## src/rtl/instruction_sequencer.sv

```systemverilog
// instruction_sequencer: multi-cycle fetch/read/exec/write/sleep control FSM producing timed commit strobes.
module instruction_sequencer #(
  parameter int RETIRE_W = 16
) (
  input  logic                clk,
  input  logic                reset,
  input  logic [4:0]          opcode,
  input  logic                skip,
  input  logic                mem_ready,
  input  logic                irq,
  output logic                mem_req,
  output logic                mem_we,
  output logic                addr_sel,
  output logic                ir_load,
  output logic                opnd_load,
  output logic                w_load,
  output logic                pc_inc,
  output logic [1:0]          pc_step,
  output logic                pc_jump,
  output logic                pc_save,
  output logic                pc_vector,
  output logic                irq_ack,
  output logic [2:0]          state,
  output logic [RETIRE_W-1:0] retired
);
  typedef enum logic [2:0] {
    S_FETCH  = 3'd0,
    S_DECODE = 3'd1,
    S_READ   = 3'd2,
    S_EXEC   = 3'd3,
    S_WRITE  = 3'd4,
    S_SLEEP  = 3'd5
  } state_t;
  state_t              state_q, state_d;
  logic [RETIRE_W-1:0] retired_q, retired_d;
  logic [3:0]          cls;
  logic                d, rmw_cls, needs_read, needs_write, w_commit, commit;
  assign cls         = opcode[4:1];
  assign d           = opcode[0];
  assign rmw_cls     = cls >= 4'h3 && cls <= 4'h9;
  assign needs_read  = (cls == 4'h0 && !d) || (cls >= 4'h3 && cls <= 4'hB);
  assign needs_write = cls == 4'h1 || (d && (cls == 4'h0 || rmw_cls));
  assign w_commit    = cls == 4'h2 || (!d && (cls == 4'h0 || rmw_cls));
  // Strobes are held off while reset is high so an in-flight request drops immediately.
  always_comb begin
    state_d   = state_q;
    mem_req   = 1'b0;
    mem_we    = 1'b0;
    addr_sel  = 1'b0;
    ir_load   = 1'b0;
    opnd_load = 1'b0;
    irq_ack   = 1'b0;
    pc_vector = 1'b0;
    commit    = 1'b0;
    if (!reset)
      case (state_q)
        S_FETCH: begin
          mem_req = 1'b1;
          ir_load = mem_ready;
          state_d = mem_ready ? S_DECODE : S_FETCH;
        end
        S_DECODE: state_d = needs_read ? S_READ : S_EXEC;
        S_READ: begin
          mem_req   = 1'b1;
          addr_sel  = 1'b1;
          opnd_load = mem_ready;
          state_d   = mem_ready ? S_EXEC : S_READ;
        end
        S_EXEC: begin
          commit  = !needs_write;
          state_d = needs_write ? S_WRITE : cls == 4'hE ? S_SLEEP : S_FETCH;
        end
        S_WRITE: begin
          mem_req  = 1'b1;
          mem_we   = 1'b1;
          addr_sel = 1'b1;
          commit   = mem_ready;
          state_d  = mem_ready ? S_FETCH : S_WRITE;
        end
        S_SLEEP: begin
          irq_ack   = irq;
          pc_vector = irq;
          state_d   = irq ? S_FETCH : S_SLEEP;
        end
        default: state_d = S_FETCH;
      endcase
    pc_jump   = commit && (cls == 4'hC || cls == 4'hD || cls == 4'hF);
    pc_save   = commit && cls == 4'hE;
    w_load    = commit && w_commit;
    pc_inc    = commit && !pc_jump;
    pc_step   = !pc_inc ? 2'd0 : (state_q == S_EXEC && skip && cls[3:1] == 3'b101) ? 2'd2 : 2'd1;
    retired_d = retired_q + {{(RETIRE_W-1){1'b0}}, commit};
  end
  always_ff @(posedge clk or posedge reset)
    if (reset) begin
      state_q   <= S_FETCH;
      retired_q <= '0;
    end else begin
      state_q   <= state_d;
      retired_q <= retired_d;
    end
  assign state   = state_q;
  assign retired = retired_q;
endmodule

```

## config.mk

```make
export PLATFORM = ihp-sg13g2
export DESIGN_NAME = instruction_sequencer
export DESIGN_NICKNAME = d
export VERILOG_FILES = /design/src/rtl/instruction_sequencer.sv
export SDC_FILE = /design/constraint.sdc
export NUM_CORES = 1
export LEC_CHECK = 0
export BUFFER_PORTS_ARGS = -buffer_cell sg13g2_buf_2
export CAP_MARGIN = 15
export CORE_UTILIZATION = 30
export DETAILED_ROUTE_END_ITERATION = 6
export GPL_ROUTABILITY_DRIVEN = 0
export MAX_ROUTING_LAYER = Metal4
export REMOVE_ABC_BUFFERS = 1
export SLEW_MARGIN = 20
export SYNTH_ARGS = -nofsm -noshare
export SYNTH_HDL_FRONTEND = slang
export SYNTH_SLANG_ARGS = --single-unit
```

## constraint.sdc

```tcl
create_clock -name clk -period 3.5 [get_ports clk]
set_input_delay 0.35 -clock clk [delete_from_list [all_inputs] [get_ports clk]]
set_output_delay 0.35 -clock clk [all_outputs]
set_load 0.005 [all_outputs]
```

==> impl_metrics.tcl, run 1 <==
set metrics [dict create \
    whs_ps 277 \
    fp-row-count 21 \
    ios 42 \
    powerDensity_nw_per_um2 236 \
    cts_buffer_depth 2 \
    core_area_um2 6670 \
    via_per_inst 5.51 \
    io_buffers 41 \
    numCtsBuffers 5 \
    yosys.area.top_type "dfrbpq_1" \
    cts_tree "built" \
    grt_max_degree 9 \
    power_mw 0.600 \
    hold_viol_final 0 \
    ir_worst_vdd_uv 1950 \
    mappedNetlistArea_um2 2140 \
    antenna_found_initial 0 \
    drt-wirelength-per-cell_um 21.2 \
    drive_gt1_frac 0.299 \
    critPathBufInv 2 \
    grt_pass1_wl_um 6470 \
    drc 0 \
    worstPathRequired_ps 3150 \
    tns_ps 0 \
    clk_latency_ps 180 \
    dp_hpwl_um 3250 \
    ctsResizeCount 0 \
    crit_path_top_delay_cell "dfrbpq_1" \
    dieHeight_um 119 \
    ys_ff_latch 19 \
    post-route-min-period_ps 1670 \
    die_w_um 119 \
    grt_pass1_vias 1121 \
    p_leak_nw 270 \
    yosys.area_share.simple 0.263 \
    rsz0062_at_grt "no" \
    final_max_slew_viol_count 0 \
    overflow 0 \
    design_area_um2 2550 \
    drt_wl_total_um 3900 \
    crit_type "reg2out" \
    path_common_cell "or2_1" \
    synth_xor_area_frac 0.115 \
    yosysTopAreaCellShare 0.435 \
    slew_headroom 0.912 \
    track_usage 0.0559 \
    critPathArrivalTime_ps 1320 \
    synth.distinct_cells 29 \
    critPathCaptureType "output pin" \
    ant_nets 0 \
    maxCapViolations 0 \
    cts_max_level 2 \
    fin_nets 195 \
    drt_iter0_drc 48 \
    cpPeakStageDelay_ps 240 \
    synthMuxAreaShare 0.00847 \
    setup_viol 0 \
    finClkSkew_ps 3.82 \
    clock_sinks 19 \
    synth_comb_area_leader "simple AND/OR/NAND/NOR gates" \
    dr.pass1.iters 3 \
    cts_setup_buffers 0 \
    fmax_mhz 598 \
    fin_crit_sh 0.477 \
    placed_area_um2 2470 \
    synth_warnings 1 \
    status "completed" \
    yosysSeqAreaShare 0.435 \
    hold_buffers 0 \
    cts_root_buf "buf_4" \
    startpoint_type "register" \
    syn2layout_area_growth_pct 19.0 \
    crit_fanout 6 \
    tightest_slew_ps 220 \
    vias 1013 \
    synth_compound_area_frac 0.0966 \
    fp.dieArea_um2 14300 \
    start_util 0.321 \
    clk_pin_slew_ps 40 \
    fillers 430 \
    antenna_cells 0 \
    path_cells "buf_1 -> nand2b_1 -> or2_1 -> nor3_1 -> a21oi_2 -> or2_1 -> nor2_1 -> buf_2" \
    n_tap_cell 0 \
    synthTopCellsByArea "dfrbpq_1 (43%), xnor2_1 (7.5%), nor3_1 (5.1%), nor2_1 (4.1%), nor4_2 (4.1%)" \
    synth_cells 136 \
    cp_top_family "simple AND/OR/NAND/NOR gates" \
    hold_class "reg2reg" \
    fanout_violations 0 \
    syn_area_per_cell_um2 15.7 \
]
layout make-up:
type,count,area (um2),area share
repair buffers,47,415,0.163
inverters,16,88.9,0.0349
flip-flops and latches,19,931,0.365
multi-input cells,96,1030,0.406
clock inverters,1,5.44,0.00214
clock buffers,5,72.6,0.0285
cells in the final DEF, fill, tap and decap left out, types with 2 or more instances in the layout:
cell,n
buf_2,41
dfrbpq_1,19
inv_1,16
nor2_1,12
nor3_1,12
xnor2_1,11
nand2_1,10
o21ai_1,9
a21oi_1,6
xor2_1,6
buf_1,6
or2_1,5
buf_4,5
nor4_2,4
a221oi_1,3
nand3_1,3
nor2b_1,3
nand2b_1,2
worst register-to-register path: stages, from the launching register on:
cell,delay [ps]
dfrbpq_1,240
buf_1,160
nand2b_1,100
or2_1,130
nor3_1,130
a21oi_2,90
buf_1,190
nor4_2,170
xor2_1,130
power breakdown:
part / internal, mW / switching [mW]
Clock: 0.0532 / 0.0446
Combinational: 0.0658 / 0.0692
Sequential: 0.337 / 0.0305
Total: 0.456 / 0.144
metal layers:
metal   track usage  up-vias  routed length [um]
Metal1            -      561                   -
Metal2       0.0849      450                1820
Metal3       0.0765        2                2070
Metal4            0        0                  16
Metal5            -        -                   0
stage by stage:
stage               std cells  utilization  worst slack, ps
floorplan                 131            -             2030
global placement          178        0.370             1970
detailed placement        178        0.370             1970
CTS                       184        0.382             1820
global route              184        0.382             1690
finish                    184        0.382             1830
registers in the layout, summed over array words and instances (netlist names):
signal / flops
retired: 16
state: 3
logic make-up (layout without fill, tap and decap cells):
group           Yosys count  count (layout)
xor+xnor                 17              17
mux                       1               1
simple gates             58              58
buf+inv                  21              69
flops                    19              19
compound gates           20              20
path summary, 6_finish.rpt:
path / cells past startpoint / slack (ps) / from / to
max: 8 / 1830 / state[1] / pc_step[0]
min: 1 / 280 / retired[15] / retired[15]
max reg2reg: 8 / 2050 / state[1] / retired[12]
min reg2reg: 1 / 280 / retired[15] / retired[15]
max in group asynchronous: 3 / 2700 / reset / retired[8]
min in group asynchronous: 2 / 510 / reset / retired[11]
synth_stat cells (all sizes together):
| cell | number |
|---|---|
| a21o | 1 |
| a21oi | 7 |
| a221oi | 3 |
| buf | 5 |
| dfrbpq | 19 |
| inv | 16 |
| mux2 | 1 |
| nand2 | 10 |
| nand2b | 3 |
| nand3 | 3 |
| nand3b | 1 |
| nand4 | 1 |
| nor2 | 12 |
| nor2b | 3 |
| nor3 | 13 |
| nor4 | 5 |
| o21ai | 9 |
| or2 | 6 |
| or3 | 1 |
| xnor2 | 11 |
| xor2 | 6 |
Power figures use the tool's default switching activity.
==> inputs of run 2 (changes only) <==
==> constraint.sdc (replaced) <==
create_clock -name clk -period 1.44 [get_ports clk]
set_input_delay 0.144 -clock clk [delete_from_list [all_inputs] [get_ports clk]]
set_output_delay 0.144 -clock clk [all_outputs]
set_load 0.005 [all_outputs]
==> impl_metrics.tcl, run 2 (synthesized netlist as in run 1, its figures left out) <==
set metrics [dict create \
    status "completed" \
    drt-wirelength-per-cell_um 21.3 \
    crit_type "reg2out" \
    slew_headroom 0.917 \
    n_tap_cell 0 \
    drt_iter0_drc 70 \
    overflow 0 \
    ant_nets 0 \
    drc 0 \
    core_area_um2 6670 \
    placed_cells 178 \
    dp_hpwl_um 3330 \
    clk_pin_slew_ps 40 \
    largest_reg_flops 16 \
    fin_ws_ps 130 \
    vias 1021 \
    power_mw 1.47 \
    rsz0062_at_grt "no" \
    die_w_um 119 \
    dieHeight_um 119 \
    antenna_cells 0 \
    final_core_util 0.388 \
    via_per_inst 5.46 \
    cts_buffer_depth 2 \
    setup_viol 0 \
    post-route-min-period_ps 1310 \
    fmax_mhz 763 \
    cts_max_level 2 \
    cts_root_buf "buf_4" \
    fin_nets 198 \
    startpoint_type "register" \
    io_buffers 41 \
    hold_class "in2reg" \
    clock_sinks 19 \
    grt_pass1_vias 1142 \
    syn2layout_area_growth_pct 20.9 \
    layout_commonest_cell "buf_2" \
    reg2reg_from "state[2]" \
    seq_power_share 0.603 \
    ios 42 \
    instances_no_fill 187 \
    tightest_slew_ps 209 \
    clockPowerShare 0.164 \
    swShare 0.239 \
    startpoint "state[2]" \
    worstPathRequired_ps 1300 \
    design_area_um2 2590 \
    drive_gt1_frac 0.310 \
    numCtsBuffers 5 \
    post-place-ws_ps 150 \
    fanout_violations 0 \
    ir_worst_vdd_uv 5170 \
    placed_area_um2 2490 \
    tns_ps 0 \
    fp-row-count 21 \
    drt_wl_total_um 3990 \
    fin_crit_sh 0.910 \
    power_frac_comb 0.233 \
    track_usage 0.0562 \
    whs_ps 209 \
    critPathArrivalTime_ps 1170 \
    final_cell_mix "buf_2 (42), dfrbpq_1 (18), inv_1 (16)" \
    maxCapViolations 0 \
    hold_start "reset" \
    critPathCaptureType "output pin" \
    antenna_found_initial 0 \
    dr.pass1.iters 3 \
    fp.dieArea_um2 14300 \
    p_leak_nw 263 \
    powerDensity_nw_per_um2 568 \
    hold_viol_final 0 \
    final_max_slew_viol_count 0 \
    cts_tree "built" \
    grt_pass1_wl_um 6490 \
    crit_fanout 8 \
    fillers 447 \
    switchingPower_mw 0.352 \
    start_util 0.321 \
    hold_buffers 0 \
    finClkSkew_ps 3.27 \
    internal-power_mw 1.12 \
    grt_max_degree 9 \
    clk_latency_ps 190 \
]
[run 2: cell count changes in the layout (fill, tap and decap cells not counted), sizes merged]
| cell | delta |
|---|---|
| buf | +3 |
[run 2: area by class of cell]
cell class	count	area [um2]	share of cell area
clock inverter	1	5.44	0.00210
clock buffer	5	72.6	0.0280
inverter	16	88.9	0.0343
sequential	19	933	0.360
multi-input combinational	96	1030	0.399
timing repair buffer	50	455	0.176
[run 2: layer usage]
| layer | up-vias | part of all wire | wire length [um] | global-route usage |
|---|---|---|---|---|
| Metal1 | 570 | - | - | - |
| Metal2 | 445 | 0.46 | 1830 | 0.0866 |
| Metal3 | 6 | 0.54 | 2140 | 0.0759 |
| Metal4 | 0 | 0.0028 | 11 | 0 |
| Metal5 | - | 0 | 0 | - |
[run 2: what timing repair did]
item | in CTS | in global routing
resized for setup | 0 | 1
setup endpoints to repair | 2 | 5
setup buffers | 3 | 0
[run 2: final timing paths]
kind,to,slack [ps],depth (start not counted)
worst max-delay path,pc_step[0],130,7
worst min-delay path,state[1],210,3
worst max register to register,retired[10],160,8
worst min register to register,retired[15],280,1
max in group asynchronous,retired[6],830,3
min in group asynchronous,state[0],330,2
[run 2: power by group through the flow]
stage               registers, mW  logic [mW]  clock network [mW]
global placement            0.892       0.346                   0
global route                0.900       0.385               0.269
CTS                         0.888       0.349               0.252
finish                      0.887       0.343               0.242
detailed placement          0.894       0.346                   0
floorplan                   0.899       0.158                   0
[run 2: worst max-delay path: stages, from the launching register on]
cell	delay (ps)
dfrbpq_2	220
nand2b_2	130
or2_1	130
nor3_1	130
a21oi_2	70
or2_1	140
nor2_1	70
buf_2	80
==> inputs of run 3 (changes only) <==
--- a/config.mk
+++ b/config.mk
@@ -7,6 +7,7 @@
 export LEC_CHECK = 0
 export BUFFER_PORTS_ARGS = -buffer_cell sg13g2_buf_2
 export CAP_MARGIN = 15
+export CORE_MARGIN = 20
 export CORE_UTILIZATION = 30
 export DETAILED_ROUTE_END_ITERATION = 6
 export GPL_ROUTABILITY_DRIVEN = 0
==> constraint.sdc (replaced) <==
create_clock -name clk -period 1.15 [get_ports clk]
set_input_delay 0.115 -clock clk [delete_from_list [all_inputs] [get_ports clk]]
set_output_delay 0.115 -clock clk [all_outputs]
set_load 0.005 [all_outputs]
==> impl_metrics.tcl, run 3 (synthesized netlist as in run 1, its figures left out) <==
set metrics [dict create \
    n_tap_cell 0 \
    final_cell_mix "buf_2 (44), buf_1 (33), dfrbpq_1 (18)" \
    maxCapViolations 0 \
    violations "negative setup slack" \
    dp_hpwl_um 3630 \
    critPathArrivalTime_ps 1100 \
    cts_buffer_depth 2 \
    powerDensity_nw_per_um2 686 \
    wl_metal2_um 2150 \
    p_leak_nw 251 \
    worstHoldPathCells 4 \
    hold_start "mem_ready" \
    hold_path_end "state[0]" \
    cts_max_level 2 \
    core_area_um2 6670 \
    fin_ws_ps -65.9 \
    drt_wl_total_um 4460 \
    numCtsBuffers 5 \
    fp-row-count 21 \
    instances_no_fill 215 \
    post-route-min-period_ps 1220 \
    antenna_cells 0 \
    syn2layout_area_growth_pct 32.3 \
    final_core_util 0.425 \
    drive_gt1_frac 0.302 \
    cts_root_buf "buf_4" \
    track_usage 0.0555 \
    via_per_inst 5.20 \
    start_util 0.321 \
    dieHeight_um 124 \
    drt_iter0_drc 53 \
    grt_max_degree 9 \
    wl_metal3_um 2250 \
    fin_nets 226 \
    status "complete, but fails checks" \
    grt_pass1_wl_um 6980 \
    metal4_wirelength_um 68 \
    cts_tree "built" \
    clk_latency_ps 180 \
    r2r_slack_ps 0 \
    slew_headroom 0.909 \
    final_max_slew_viol_count 0 \
    grt_pass1_vias 1227 \
    die_w_um 124 \
    fanout_violations 0 \
    overflow 0 \
    placed_cells 198 \
    tightest_slew_ps 227 \
    fillers 436 \
    startpoint_type "register" \
    reg2reg_depth 8 \
    critPathCaptureType "output pin" \
    crit_fanout 4 \
    io_buffers 41 \
    finClkSkew_ps 1.94 \
    setup_viol 5 \
    hold_class "in2reg" \
    rsz0062_at_grt "yes" \
    worstPathRequired_ps 1030 \
    crit_type "reg2out" \
    top_layer "Metal4" \
    fmax_mhz 822 \
    fin_crit_sh 1.06 \
    ir_worst_vdd_uv 5090 \
    ios 42 \
    dr.pass1.iters 4 \
    r2r-end "retired[12]" \
    reg2reg_from "state[2]" \
    hold_viol_final 0 \
    antenna_found_initial 0 \
    clock_sinks 19 \
    drt-wirelength-per-cell_um 20.8 \
    clk_pin_slew_ps 40 \
    vias 1119 \
    largest_reg_flops 16 \
    fp.dieArea_um2 15500 \
    drc 0 \
    layout_commonest_cell "buf_2" \
    ant_nets 0 \
]
[run 3: worst max-delay path by stage]
stage	cells after the start	start	slack [ps]	endpoint
2_1_floorplan	6	state[2]	-20	retired[13]
3_3_place_gp	6	retired[3]	20	retired[13]
3_5_place_dp	8	reset	2	retired[12]
4_1_cts	8	state[2]	-50	pc_step[0]
5_1_grt	8	state[2]	-140	pc_step[0]
6_report	8	state[2]	-70	pc_step[1]
[run 3: power by group]
part,switching [mW],total (mW),internal (mW)
combinational,0.303,0.581,0.278
sequential,0.0368,1.06,1.03
clock,0.135,0.297,0.162
[run 3: repair_timing]
item                       4_1_cts  5_1_grt
gates resized for setup          3        5
hold buffers                     0        0
setup buffers                    9        3
pin swaps                       10        7
setup endpoints to repair       10       18
[run 3: layer usage]
metal,vias to the layer above,global-route usage
Metal1,628,-
Metal2,473,0.0867
Metal3,18,0.0740
Metal4,0,0
Metal5,-,-
[run 3: area by class of cell]
type	count	area [um2]	share of cell area
Clock buffer	5	72.6	0.0256
Clock inverter	1	5.44	0.00192
Inverter	16	88.9	0.0314
Multi-Input combinational cell	96	1070	0.378
Sequential cell	19	933	0.329
Timing Repair Buffer	78	662	0.234
[run 3: worst max-delay path, cell delays in order, from the launching register on]
cell and delay, ps:
dfrbpq_1 180, nand2b_2 110, or2_1 120, nor3_2 90, a21oi_2 60, buf_1 90, or2_1 130, nor2b_1 60
buf_2 90
[run 3: metrics by stage]
| stage | setup slack (ps) | total power, mW | instance area (um2) | hold WS, ps | setup TNS [ps] |
|---|---|---|---|---|---|
| 2_1_floorplan | -18.5 | 1.32 | 2050 | 258 | -72.4 |
| 3_3_place_gp | 17.4 | 1.62 | 2630 | 266 | 0 |
| 3_5_place_dp | 2.26 | 1.62 | 2630 | 270 | 0 |
| 4_1_cts | -46.6 | 1.95 | 2780 | 215 | -115 |
| 5_1_grt | -142 | 2.05 | 2830 | 232 | -822 |
| 6_report | -65.9 | 1.94 | 2830 | 228 | -180 |
